==> src/rtl/adc_rec_unpack_if.sv <==
`default_nettype none
// ============================================================================
// Module      : adc_rec_unpack_if
// Description : Stream bundle shared by the ADC record unpacker and its
//               environment.
//               - Record stream: 128-bit words in_dat qualified by
//                 in_vld/in_rdy. The word moves on a clk edge where both
//                 are high.
//               - Sample stream: 16-bit smp_dat qualified by
//                 smp_vld/smp_rdy, with smp_last marking the final sample
//                 of a fill.
//               Modports:
//               - master : the environment. It supplies records and sinks
//                          samples.
//               - slave  : the unpacker.
// Revision    : 1.0  initial release
// ============================================================================
interface adc_rec_unpack_if;
    logic [127:0] in_dat;
    logic         in_vld;
    logic         in_rdy;
    logic [15:0]  smp_dat;
    logic         smp_vld;
    logic         smp_rdy;
    logic         smp_last;

    modport master (
        output in_dat, in_vld, smp_rdy,
        input  in_rdy, smp_dat, smp_vld, smp_last
    );

    modport slave (
        input  in_dat, in_vld, smp_rdy,
        output in_rdy, smp_dat, smp_vld, smp_last
    );
endinterface
`default_nettype wire

==> src/rtl/adc_rec_unpack.sv <==
`default_nettype none
// ============================================================================
// Module      : adc_rec_unpack
// Description : Parses fill records read back from DDR3.
//               A fill consists of one header word, num_fill_bursts data
//               words and one checksum word. The checksum is the XOR of the
//               header and all data words.
//               Each data word carries eight 16-bit sign-extended ADC
//               samples. They are emitted lowest lane first on the sample
//               stream.
// Ports       : clk             - sole clock, rising edge
//               rst_n           - asynchronous active-low reset
//               bus             - record in / sample out streams (slave)
//               hdr_vld         - 1-cycle pulse, header fields updated
//               fill_num        - header [23:0]
//               burst_start_adr - header [57:35]
//               num_fill_bursts - header [84:64]
//               channel_tag     - header [111:96]
//               fill_type       - header [113:112]
//               fill_done       - 1-cycle pulse, checksum word consumed
//               cksum_ok        - checksum result, valid with fill_done
//               hdr_err         - 1-cycle pulse, header word rejected
//               ext_err_cnt     - saturating sign-extension violation count
// Revision    : 1.0  initial release
// ============================================================================
module adc_rec_unpack (
    input  wire logic               clk,
    input  wire logic               rst_n,
    adc_rec_unpack_if.slave         bus,
    output logic                    hdr_vld,
    output logic [23:0]             fill_num,
    output logic [22:0]             burst_start_adr,
    output logic [20:0]             num_fill_bursts,
    output logic [15:0]             channel_tag,
    output logic [1:0]              fill_type,
    output logic                    fill_done,
    output logic                    cksum_ok,
    output logic                    hdr_err,
    output logic [15:0]             ext_err_cnt
);

    localparam logic [1:0]  HDR_TAG     = 2'b01;
    localparam logic [2:0]  LAST_LANE   = 3'd7;
    localparam logic [15:0] ERR_CNT_MAX = 16'hFFFF;

    typedef enum logic [1:0] {
        ST_HDR   = 2'd0,
        ST_DATA  = 2'd1,
        ST_CKSUM = 2'd2
    } state_t;

    state_t         r_state;
    state_t         w_state_nxt;

    // r_live rises on the first edge after reset release. It keeps in_rdy
    // low while reset is asserted.
    logic           r_live;

    // Serializer: one held data word plus the lane currently presented.
    logic [127:0]   r_word;
    logic           r_full;
    logic [2:0]     r_idx;
    logic           r_last_word;

    logic [20:0]    r_cnt;       // data words still to be accepted
    logic [127:0]   r_ck;        // running XOR checksum

    logic           w_in_rdy;
    logic           w_in_fire;
    logic           w_smp_fire;
    logic           w_smp_end;
    logic           w_hdr_ok;
    logic [15:0]    w_smp;
    logic           w_viol;

    // ------------------------------------------------------------------
    // Handshake and sample decode
    // ------------------------------------------------------------------
    assign w_hdr_ok   = (bus.in_dat[127:126] == HDR_TAG);
    assign w_smp      = r_word[{r_idx, 4'b0000} +: 16];
    assign w_viol     = (w_smp[15:12] != {4{w_smp[11]}});
    assign w_smp_fire = r_full & bus.smp_rdy;
    assign w_smp_end  = w_smp_fire & (r_idx == LAST_LANE);
    assign w_in_fire  = bus.in_vld & w_in_rdy;

    // in_rdy is a function of state, registered flags and smp_rdy only.
    // It never depends on in_vld.
    // In DATA a new word may land on the same edge that lane 7 leaves, so
    // back-to-back words flow without a bubble.
    // In CKSUM the checksum word waits until the last data word has fully
    // drained.
    always_comb begin
        w_in_rdy = 1'b0;
        case (r_state)
            ST_HDR:   w_in_rdy = r_live;
            ST_DATA:  w_in_rdy = ~r_full | w_smp_end;
            ST_CKSUM: w_in_rdy = ~r_full;
            default:  w_in_rdy = 1'b0;
        endcase
    end

    // ------------------------------------------------------------------
    // State machine
    // ------------------------------------------------------------------
    always_ff @(posedge clk or negedge rst_n) begin
        if (!rst_n) begin
            r_state <= ST_HDR;
        end else begin
            r_state <= w_state_nxt;
        end
    end

    always_comb begin
        w_state_nxt = r_state;
        case (r_state)
            ST_HDR: begin
                if (w_in_fire && w_hdr_ok) begin
                    if (bus.in_dat[84:64] != 21'd0) begin
                        w_state_nxt = ST_DATA;
                    end else begin
                        w_state_nxt = ST_CKSUM;
                    end
                end
            end
            ST_DATA: begin
                if (w_in_fire && (r_cnt == 21'd1)) begin
                    w_state_nxt = ST_CKSUM;
                end
            end
            ST_CKSUM: begin
                if (w_in_fire) begin
                    w_state_nxt = ST_HDR;
                end
            end
            default: w_state_nxt = ST_HDR;
        endcase
    end

    // ------------------------------------------------------------------
    // Header capture, checksum, counter and status pulses
    // ------------------------------------------------------------------
    always_ff @(posedge clk or negedge rst_n) begin
        if (!rst_n) begin
            r_live          <= 1'b0;
            r_cnt           <= 21'd0;
            r_ck            <= 128'd0;
            hdr_vld         <= 1'b0;
            hdr_err         <= 1'b0;
            fill_done       <= 1'b0;
            cksum_ok        <= 1'b0;
            fill_num        <= 24'd0;
            burst_start_adr <= 23'd0;
            num_fill_bursts <= 21'd0;
            channel_tag     <= 16'd0;
            fill_type       <= 2'd0;
        end else begin
            r_live    <= 1'b1;
            hdr_vld   <= 1'b0;
            hdr_err   <= 1'b0;
            fill_done <= 1'b0;

            case (r_state)
                ST_HDR: begin
                    if (w_in_fire) begin
                        if (w_hdr_ok) begin
                            fill_num        <= bus.in_dat[23:0];
                            burst_start_adr <= bus.in_dat[57:35];
                            num_fill_bursts <= bus.in_dat[84:64];
                            channel_tag     <= bus.in_dat[111:96];
                            fill_type       <= bus.in_dat[113:112];
                            hdr_vld         <= 1'b1;
                            r_ck            <= bus.in_dat;
                            r_cnt           <= bus.in_dat[84:64];
                        end else begin
                            hdr_err <= 1'b1;
                        end
                    end
                end
                ST_DATA: begin
                    if (w_in_fire) begin
                        r_ck  <= r_ck ^ bus.in_dat;
                        r_cnt <= r_cnt - 21'd1;
                    end
                end
                ST_CKSUM: begin
                    if (w_in_fire) begin
                        fill_done <= 1'b1;
                        cksum_ok  <= (bus.in_dat == r_ck);
                    end
                end
                default: ;
            endcase
        end
    end

    // ------------------------------------------------------------------
    // Serializer
    // ------------------------------------------------------------------
    always_ff @(posedge clk or negedge rst_n) begin
        if (!rst_n) begin
            r_word      <= 128'd0;
            r_full      <= 1'b0;
            r_idx       <= 3'd0;
            r_last_word <= 1'b0;
        end else begin
            if ((r_state == ST_DATA) && w_in_fire) begin
                // A load also covers the case where lane 7 of the previous
                // word leaves on this same edge.
                r_word      <= bus.in_dat;
                r_full      <= 1'b1;
                r_idx       <= 3'd0;
                r_last_word <= (r_cnt == 21'd1);
            end else if (w_smp_fire) begin
                if (r_idx == LAST_LANE) begin
                    r_full <= 1'b0;
                    r_idx  <= 3'd0;
                end else begin
                    r_idx <= r_idx + 3'd1;
                end
            end
        end
    end

    // Violations are counted when the sample is handed over.
    always_ff @(posedge clk or negedge rst_n) begin
        if (!rst_n) begin
            ext_err_cnt <= 16'd0;
        end else if (w_smp_fire && w_viol && (ext_err_cnt != ERR_CNT_MAX)) begin
            ext_err_cnt <= ext_err_cnt + 16'd1;
        end
    end

    assign bus.in_rdy   = w_in_rdy;
    assign bus.smp_vld  = r_full;
    assign bus.smp_dat  = w_smp;
    assign bus.smp_last = r_full & r_last_word & (r_idx == LAST_LANE);

endmodule
`default_nettype wire

==> src/flat_wrapper.sv <==
// flat-port wrapper written by rule: the top's interface ports become plain ports
module adc_rec_unpack_flat 
  (clk, rst_n, hdr_vld, fill_num, burst_start_adr, num_fill_bursts, channel_tag, fill_type, fill_done, cksum_ok, hdr_err, ext_err_cnt, bus_in_dat, bus_in_vld, bus_smp_rdy, bus_in_rdy, bus_smp_dat, bus_smp_vld, bus_smp_last);
  adc_rec_unpack_if bus_i ();
  input  wire logic clk;
  input  wire logic rst_n;
  output logic hdr_vld;
  output logic [23:0] fill_num;
  output logic [22:0] burst_start_adr;
  output logic [20:0] num_fill_bursts;
  output logic [15:0] channel_tag;
  output logic [1:0] fill_type;
  output logic fill_done;
  output logic cksum_ok;
  output logic hdr_err;
  output logic [15:0] ext_err_cnt;
  input wire logic [$bits(bus_i.in_dat)-1:0] bus_in_dat;
  input wire logic [$bits(bus_i.in_vld)-1:0] bus_in_vld;
  input wire logic [$bits(bus_i.smp_rdy)-1:0] bus_smp_rdy;
  output wire logic [$bits(bus_i.in_rdy)-1:0] bus_in_rdy;
  output wire logic [$bits(bus_i.smp_dat)-1:0] bus_smp_dat;
  output wire logic [$bits(bus_i.smp_vld)-1:0] bus_smp_vld;
  output wire logic [$bits(bus_i.smp_last)-1:0] bus_smp_last;
  assign bus_i.in_dat = bus_in_dat;
  assign bus_i.in_vld = bus_in_vld;
  assign bus_i.smp_rdy = bus_smp_rdy;
  assign bus_in_rdy = bus_i.in_rdy;
  assign bus_smp_dat = bus_i.smp_dat;
  assign bus_smp_vld = bus_i.smp_vld;
  assign bus_smp_last = bus_i.smp_last;
  adc_rec_unpack u_core (.clk(clk), .rst_n(rst_n), .bus(bus_i), .hdr_vld(hdr_vld), .fill_num(fill_num), .burst_start_adr(burst_start_adr), .num_fill_bursts(num_fill_bursts), .channel_tag(channel_tag), .fill_type(fill_type), .fill_done(fill_done), .cksum_ok(cksum_ok), .hdr_err(hdr_err), .ext_err_cnt(ext_err_cnt));
endmodule
==> config.mk <==
export PLATFORM = ihp-sg13g2
export DESIGN_NAME = adc_rec_unpack_flat
export DESIGN_NICKNAME = d
export VERILOG_FILES = /design/src/rtl/adc_rec_unpack_if.sv /design/src/rtl/adc_rec_unpack.sv /design/src/flat_wrapper.sv
export SDC_FILE = /design/constraint.sdc
export NUM_CORES = 1
export LEC_CHECK = 0
export ABC_AREA = 1
export BUFFER_PORTS_ARGS = -buffer_cell sg13g2_buf_4
export CORE_MARGIN = 30
export CORE_UTILIZATION = 50
export DETAILED_ROUTE_END_ITERATION = 10
export PLACE_DENSITY = 0.72
export SLEW_MARGIN = 0
export SYNTH_ARGS = -nofsm -noshare
export SYNTH_HDL_FRONTEND = slang
export SYNTH_SLANG_ARGS = --single-unit
==> constraint.sdc <==
create_clock -name clk -period 2.3 [get_ports clk]
set_input_delay 0.46 -clock clk [delete_from_list [all_inputs] [get_ports clk]]
set_output_delay 0.46 -clock clk [all_outputs]
set_load 0.05 [all_outputs]
Word level (Yosys, flattened, before mapping)
Index checks and enable logic that the tools add are counted.
{"block": "op_classes", "n_mux": 28, "n_addsub": 3, "n_shift": 1, "eq_ne": 14, "bitwise": 8, "reduce_logical": 15}
{"operator": "two-way mux 128 bit", "n": 3}
{"operator": "case mux 128 bit (2 select lines)", "n": 1}
{"operator": "== test 128 bit", "n": 1}
{"operator": "indexed part select 128 x 8 -> 16 bit", "n": 1}
{"operator": "XOR 128 bit", "n": 1}
{"operator": "two-way mux 21 bit", "n": 3}
{"operator": "case mux 21 bit (2 select lines)", "n": 1}
{"operator": "== test 21 x 1 -> 1 bit (second input constant)", "n": 1}
{"operator": "nonzero test 21 bit", "n": 1}
{"operator": "subtractor 21 x 1 -> 21 bit (second input constant)", "n": 1}
{"operator": "adder 16 x 1 -> 16 bit (second input constant)", "n": 1}
{"operator": "!= test 16 bit (second input constant)", "n": 1}
{"operator": "!= test 2 x 1 -> 1 bit (second input constant)", "n": 6}
{"operator": "two-way mux 1 bit", "n": 11}
{"operator": "two-way mux 3 bit", "n": 3}
{"operator": "two-way mux 2 bit", "n": 4}
{"operator": "case mux 2 bit (3 select lines)", "n": 1}
{"operator": "AND reduction 3 bit", "n": 2}
{"operator": "nonzero test 2 bit", "n": 3}
{"operator": "AND 1 bit", "n": 5}
{"operator": "logical AND 1 bit", "n": 5}
{"operator": "== test 2 x 1 -> 1 bit (second input constant)", "n": 2}
{"operator": "!= test 4 bit", "n": 1}
{"operator": "AND reduction 2 bit", "n": 2}
{"operator": "other kinds (8)", "n": 8}
{"block": "totals", "word_cells": 87, "regBits": 391, "out_inout_bits": 125}

Logic depth before layout (Yosys ltp)
Gate-level depths: netlist (run 1).
{"block": "depth", "ltp_word": 8, "mapped_depth": 17, "mapped_depth_nobuf": 13}

Least setup slack after synthesis (run 1)
Ideal clock, no wire load.
{"block": "synth_path", "path_kind": "input port to flip-flop", "startpoint": "input port bus_smp_rdy", "endpoint": "register u_core.r_cnt[3]", "t_required_ns": 2.178, "path_buffers": 3, "arrival_ns": 1.760, "slack_ns": 0.418, "path_stages": 11, "cell_sequence": "nand2_1 > nor2_1 > nand2_1 > nand3_1 > nand2_2 > nor2_1 > nand2_1 > buf_4 > buf_4 > buf_2 > mux2_1"}
{"block": "synth_between", "elab_chain_cells": 7, "word_cells_on_any_way": 8}
{"item": "start, declared", "line": "flat_wrapper.sv:19", "source": "input wire logic [$bits(bus_i.smp_rdy)-1:0] bus_smp_rdy;"}
{"item": "AND 1 bit *", "line": "adc_rec_unpack.sv:82", "source": "assign w_smp_fire = r_full & bus.smp_rdy;"}
{"item": "AND 1 bit *", "line": "adc_rec_unpack.sv:83", "source": "assign w_smp_end = w_smp_fire & (r_idx == LAST_LANE);"}
{"item": "OR 1 bit *", "line": "adc_rec_unpack.sv:96", "source": "ST_DATA: w_in_rdy = ~r_full | w_smp_end;"}
{"item": "case mux 1 bit (3 select lines) *", "line": "adc_rec_unpack.sv:94", "source": "case (r_state)"}
{"item": "net bus_in_rdy", "line": "flat_wrapper.sv:20", "source": "output wire logic [$bits(bus_i.in_rdy)-1:0] bus_in_rdy;"}
{"item": "AND 1 bit *", "line": "adc_rec_unpack.sv:84", "source": "assign w_in_fire = bus.in_vld & w_in_rdy;"}
{"item": "!= test 2 x 1 -> 1 bit (no source line)"}
{"item": "AND reduction 4 bit (no source line) *"}
{"item": "end signal, assigned", "line": "adc_rec_unpack.sv:173", "source": "r_cnt <= bus.in_dat[84:64];"}
{"item": "end signal, assigned", "line": "adc_rec_unpack.sv:182", "source": "r_cnt <= r_cnt - 21'd1;"}
{"item": "end, declared", "line": "adc_rec_unpack.sv:65", "source": "logic [20:0] r_cnt;"}
Mark *: on every way through the listed nets, which the timed path passes. The rest lies on a longest branch.
A chain may end at the register's enable or synchronous reset.

Worst setup path after layout (run 1)
{"block": "layout_path", "startpoint": "register u_core.r_idx[0]", "endpoint": "output port bus_smp_dat[4]"}
{"block": "layout_between", "elab_chain_cells": 1}
{"item": "start, declared", "line": "adc_rec_unpack.sv:62", "source": "logic [2:0] r_idx;"}
{"item": "start signal, assigned", "line": "adc_rec_unpack.sv:218", "source": "r_idx <= r_idx + 3'd1;"}
{"item": "indexed part select 128 x 8 -> 16 bit", "line": "adc_rec_unpack.sv:80", "source": "assign w_smp = r_word[{r_idx, 4'b0000} +: 16];"}
{"item": "end, declared", "line": "flat_wrapper.sv:21", "source": "output wire logic [$bits(bus_i.smp_dat)-1:0] bus_smp_dat;"}
No other way between the ends.

==> results.md, run 1 <==
* Cell area after layout at about 43000 um2
* Ratio of cells with drive above 1 in the final layout at 14.0%
* Final period util at roughly 94%
* Initial Utilization at slightly above 50%
* Fin. Hold Viols at 0
* VDD IR-drop max at 13.4 mV
* Metal2 GRT Util at between 20% and 30%
* Critical Path RT at approximately 1800 ps
* Final min period at 2170 ps
* Register area share after synthesis at a little over half
* Net count after synthesis at around 2300
* Commonest non-fill, non-tap cells in the layout: dfrbpq_1 (389), a21oi_1 (344), nor2_1 (310)
* Clock slew at reported path FFs at 30 ps
* CP Cell Sequence: buf_1, buf_2, mux2_1, a221oi_1, a21oi_1, buf_4
* R2R cell count at 11
* Post-synthesis cell count at between 2000 and 2500
* I/O Pins at around 260
* Largest net degree at the start of global routing at 9
* Clock Tree Buf Depth at 3
* Hold depth at 2
* HPWL after DPL at roughly 70000 um
* Max-cap viol count at 0
* Largest fanout on the critical path at 8
* Die H at 326 um
* # diodes at 0
* Finished Layout Cells at roughly 2700
* Die W at 326 um
* Hold_buf cts at 0
* Total congestion overflow at 0
* R2r startpoint: u_core.r_state[0]
* Synth warn at 1
* Register area at about 19000 um2
* Cts bufs inserted at between 50 and 60
* Max-fanout violation count at 0
* Post-DRT Antenna Nets at 0
* First-pass GRT wire length at about 130000 um
* Fmax at 0.460 GHz
* Commonest non-fill, non-tap cell in the layout: dfrbpq_1
* Layout Utilization at 60.8%
* Setup ws final at roughly 130 ps
* Hold Path Sink: u_core.r_ck[101]
* Leak at 2030 nW
* Min-Delay Path Class: register to register
* Root Driver: buf_8
* Die area at between 100000 and 150000 um2
* Yosys top cell by area: dfrbpq_1
* Status: complete, no violations
* Reg2Reg Setup Slack at ~230 ps
* Busiest grt layer: Metal2
* Setup CP Type: register to output port
* Metal3 Use GR at approximately 16%
* Slew HR at about 87%
* Yosys top cell area share at ~54%
* CP max stage cell: a221oi_1
* Via count at around 17000
* CTS tree: done
* GR Util Metal4 at less than 1%
* Tot Pwr at around 31 mW
* Worst-Skew Late Latency at ~350 ps
* Reg-to-Reg End: u_core.r_ck[27]
* Mean Syn Cell Area at between 15 and 20 um2
* FILL cells at between 3000 and 4000
* Row count at 70
* Synth area leaders: dfrbpq_1 (54%), a21oi_1 (8.8%), nor2_1 (6.4%)
* Critical Path AT at roughly 1700 ps
* First drt pass iteration count at 4
* Vias in the first global route at 17000
* Dpl cell area at roughly 40000 um2
* Core footprint at between 70000 and 80000 um2
* RSZ-0062 raised after global routing: no
* Avg WL per Cell at between 30 and 40 um
* Placed Cells at about 2600
* Routed wire length at 85000 um
* Initial DRC count at roughly 1100
* Routed vias/inst at between 6 and 7
* Initial antenna violation count at 0
* Post-Syn Area at 35400 um2
* Buffers added on ports at 256
* Hold_ws at approximately 300 ps
* P&R area growth vs syn at 20.7%
* Clk_skew at about 11 ps
* Total track usage at about a tenth
* Final setup violation count at 0
* Crit-path max cell delay at roughly 280 ps
* Hold_sp: u_core.r_ck[101]
* CTS Sinks at slightly below 400
* Setup TNS at 0 ps
* Slew Limit Fails at 0
* # H-tree levels at 3
* Remaining DRCs at 0
* Well Taps at 0
* P per Cell Area at between 700 and 800 nW/um2
* FF+latch count, synth at approximately 390
* Yosys cell types at 30
* DP Worst Slack at between 200 and 250 ps
* Multi-input gate area at 13700 um2
* Crit end category: output port
* Layout Nets at 2793
* Placer congestion estimate at 0.544
* Crit start category: register
* Pin slew with the least headroom to its limit at ~340 ps
-- worst max-delay path, delay by kind of cell (launching register included) --
| kind | cells | cell delay [ps] |
|---|---|---|
| AOI/OAI and AO/OA | 2 | 420 |
| buffers and inverters | 3 | 490 |
| DFF | 1 | 230 |
| muxes | 1 | 220 |
-- layer usage --
metal | wire length [um] | part of all wire [%] | up-vias
Metal5 | 72 | 0.085 | -
Metal4 | 4090 | 4.8 | 10
Metal3 | 37700 | 44 | 529
Metal2 | 43100 | 51 | 8046
Metal1 | - | - | 8528
-- worst max-delay path by stage --
stage / start / end / slack, ps / cells after the start
2_1_floorplan: bus_smp_rdy / u_core.r_cnt[3] / 420 / 11
3_3_place_gp: bus_smp_rdy / u_core.fill_num[5] / 250 / 14
3_5_place_dp: bus_smp_rdy / u_core.fill_num[3] / 230 / 14
4_1_cts: u_core.r_idx[1] / bus_smp_dat[5] / 10 / 7
5_1_grt: u_core.r_idx[1] / bus_smp_dat[5] / 2 / 7
6_report: u_core.r_idx[0] / bus_smp_dat[4] / 130 / 6
-- cells in the mapped netlist, drive strengths merged --
master / n
o21ai: 167
mux2: 32
nor2b: 18
nand4: 15
a221oi: 15
a21o: 6
dfrbpq: 391
xor2: 108
nor4: 28
a21oi: 344
buf: 162
nand2b: 27
nand3b: 2
nor2: 312
nor3: 28
inv: 193
nand3: 58
and2: 3
nand2: 215
and3: 1
tiehi: 1
xnor2: 39
a22oi: 45
-- area by class of cell --
type	count	share of cell area, %
Clock inverter	1	0.0127
Clock buffer	65	6.44
Multi-Input combinational cell	1463	32.1
Sequential cell	391	44.9
Inverter	193	2.47
Tie cell	1	0.0170
Timing Repair Buffer	553	14.1
-- power breakdown --
| group | total [mW] | internal (mW) | switching (mW) |
|---|---|---|---|
| Combinational | 10.2 | 3.79 | 6.41 |
| Clock | 5.82 | 3.80 | 2.02 |
| Sequential | 14.8 | 13.5 | 1.34 |
-- registers in the layout, indices dropped and copies added, names as in the netlist, 3 cells and up --
signal and count:
u_core.fill_num 24, u_core.r_idx 3, u_core.r_word 128, u_core.ext_err_cnt 16, u_core.burst_start_adr 23, u_core.r_cnt 21
u_core.num_fill_bursts 21, u_core.r_ck 128, u_core.channel_tag 16
-- cells by family after synthesis --
| group | count (synthesis) | share of synthesized area, % |
|---|---|---|
| xor gates and xnor gates | 147 | 6.03 |
| buffers and inverters | 355 | 7.03 |
| other | 1 | 0.0205 |
| DFF | 391 | 54.1 |
| and+or+nand+nor | 707 | 15.8 |
| muxes | 32 | 1.64 |
| AOI/OAI and AO/OA | 577 | 15.3 |
-- what timing repair did --
item | in CTS | in global routing
setup buffers | 0 | 3
pin swaps | 2 | 3
endpoints found under the setup margin | 1 | 4
resized for setup | 5 | 10
(Power assumes the default switching activity.)
==> run 2: changes to the inputs <==
--- a/config.mk
+++ b/config.mk
@@ -9,7 +9,9 @@
 export BUFFER_PORTS_ARGS = -buffer_cell sg13g2_buf_4
 export CORE_MARGIN = 30
 export CORE_UTILIZATION = 50
+export CTS_BUF_LIST = sg13g2_buf_4 sg13g2_buf_8
 export DETAILED_ROUTE_END_ITERATION = 10
+export GPL_TIMING_DRIVEN = 0
 export PLACE_DENSITY = 0.72
 export SLEW_MARGIN = 0
 export SYNTH_ARGS = -nofsm -noshare
==> run 2 against run 1 <==
  * Design area down 0.31%
  * Die area unchanged
  * Critical endpoint is now bus_smp_dat[3]
  * Sequential power about the same
  * Critical path depth up 2
  * Worst setup slack worse by 39 ps
  * Global-route usage up 1.7 points
  * Clock-buffer cell count unchanged
  * Sequential share of layout area up 0.14 points
==> results.md, run 2 (synthesis gave the netlist of run 1 again) <==
* Status: complete, no violations
* Initial DRC count at roughly 1300
* P per Cell Area at ~700 nW/um2
* Buffers added on ports at ~240
* Initial antenna violation count at 0
* Commonest non-fill, non-tap cell in the layout: dfrbpq_1
* WL Metal4 at 7030 um
* Total track usage at around an eighth
* Critical Path AT at ~1800 ps
* Worst path top cell family by delay: buffers and inverters
* Via count at about 18000
* P&R area growth vs syn at 20.4%
* Vias in the first global route at 18100
* Ratio of cells with drive above 1 in the final layout at around 17%
* Setup CP Type: register to output port
* Final period util at a little over nine tenths
* Placer congestion estimate at 0.546
* Critical Path RT at about 1800 ps
* Finished Layout Cells at between 2000 and 3000
* HPWL after DPL at around 80000 um
* Well Taps at 0
* CP max stage cell: a22oi_1
* VDD IR-drop max at about 15 mV
* Layout Nets at 2854
* Final min period at between 2000 and 2500 ps
* CTS tree: done
* R2r startpoint: u_core.r_idx[0]
* Row count at 70
* Max-fanout violation count at 0
* Remaining DRCs at 0
* Slew Limit Fails at 0
* Metal3 WL at 45800 um
* Cts bufs inserted at 58
* Avg WL per Cell at approximately 37 um
* Commonest non-fill, non-tap cells in the layout: dfrbpq_1 (390), a21oi_1 (341), nor2_1 (308)
* Post-DRT Antenna Nets at 0
* Clk_skew at 20.1 ps
* Die area at ~110000 um2
* Reg-to-Reg End: u_core.r_ck[32]
* Routed wire length at approximately 100000 um
* CP Cell Sequence: buf_1, buf_1, buf_2, buf_1, buf_1, a21oi_1, a22oi_1, buf_8
* Slew HR at a little over four fifths
* Routed vias/inst at about 6.7
* Hold_sp: u_core.r_ck[125]
* Sw Ratio at approximately 34%
* Crit start category: register
* WL Metal2 at ~47000 um
* Final setup violation count at 0
* Fmax at between 0.4 and 0.5 GHz
* Comb pwr share at roughly two fifths
* Pin slew with the least headroom to its limit at roughly 420 ps
* First-pass GRT wire length at 143000 um
* Critical path origin: u_core.r_idx[2]
* Top cell by count, worst path: buf_1
* Worst-Skew Late Latency at about 320 ps
* Crit end category: output port
* Largest fanout on the critical path at 8
* Total congestion overflow at 0
* CP bufs+invs at 6
* Setup TNS at 0 ps
* Layout Utilization at 60.6%
* Biggest regs: u_core.r_ck (128), u_core.r_word (128), u_core.fill_num (24)
* Clock Tree Buf Depth at 3
* Die W at about 330 um
* CTS Sinks at 391
* Min-Delay Path Class: register to register
* Max-cap viol count at 0
* Clk network pwr share at roughly an eighth
* Psw at ~10 mW
* # H-tree levels at 3
* Fin. Hold Viols at 0
* Initial Utilization at a little over 50%
* First drt pass iteration count at 5
* Hold_buf cts at 0
* Hold Path Sink: u_core.r_ck[125]
* Clock slew at reported path FFs at 40 ps
* Sequential share of power at just under 50%
* Largest net degree at the start of global routing at 9
* # diodes at 0
* I/O Pins at approximately 260
* Die H at 326 um
* Reg2Reg Setup Slack at between 100 and 150 ps
* Internal Power at 19.9 mW
* Leak at ~2000 nW
* Placed Cells at between 2000 and 3000
* Root Driver: buf_8
* Hold depth at 2
* Core footprint at around 70000 um2
* R2R cell count at 18
* Crit-path max cell delay at 250 ps
[run 2: timing repair]
| item | 4_1_cts | 5_1_grt |
|---|---|---|
| pin swaps | 8 | 12 |
| setup endpoints to repair | 352 | 282 |
| setup buffers | 5 | 10 |
| gates resized for setup | 65 | 64 |
[run 2: worst max path at each step]
stage,end,cells past startpoint
2_1_floorplan,u_core.r_cnt[3],11
3_3_place_gp,u_core.channel_tag[7],1
3_5_place_dp,u_core.burst_start_adr[18],16
4_1_cts,bus_smp_dat[6],11
5_1_grt,u_core.r_ck[116],17
6_report,bus_smp_dat[3],8
[run 2: area by class of cell]
| cell class | count | area (um2) |
|---|---|---|
| buffer | 161 | 1530 |
| clock buffer | 65 | 1530 |
| clock inverter | 1 | 5.44 |
| fill | 3621 | 27700 |
| inverter | 193 | 1070 |
| multi-input combinational | 1463 | 13800 |
| sequential | 391 | 19200 |
| tie | 1 | 7.26 |
| timing repair buffer | 453 | 5510 |
[run 2: stage by stage]
step	cell area [um2]	hold slack [ps]	power, mW	setup slack (ps)
after global placement	38900	285	24.8	-1020
after detailed placement	40300	285	25.5	-1230
after floorplan	35400	270	21.0	418
after CTS	42100	287	29.6	-3.87
final	42600	300	30.1	88.8
after global routing	42600	282	31.3	-15.9
[run 2: metal layers]
| metal | part of all wire [%] | global-route usage, % |
|---|---|---|
| Metal3 | 46 | 19.3 |
| Metal5 | 0.20 | 0 |
| Metal2 | 47 | 27.7 |
| Metal4 | 7.0 | 1.18 |
[run 2: worst min-delay path: stages (launching register included)]
cell,delay [ps]
dfrbpq_1,180
nand2_1,40
o21ai_1,40
[run 2: power by group through the flow]
stage | Combinational [mW] | Sequential, mW | Clock [mW]
detailed placement | 10.7 | 14.8 | 0
global placement | 10.0 | 14.8 | 0
finish | 11.5 | 14.8 | 3.85
floorplan | 5.37 | 15.7 | 0
CTS | 11.1 | 14.7 | 3.82
global route | 12.4 | 14.9 | 4.04
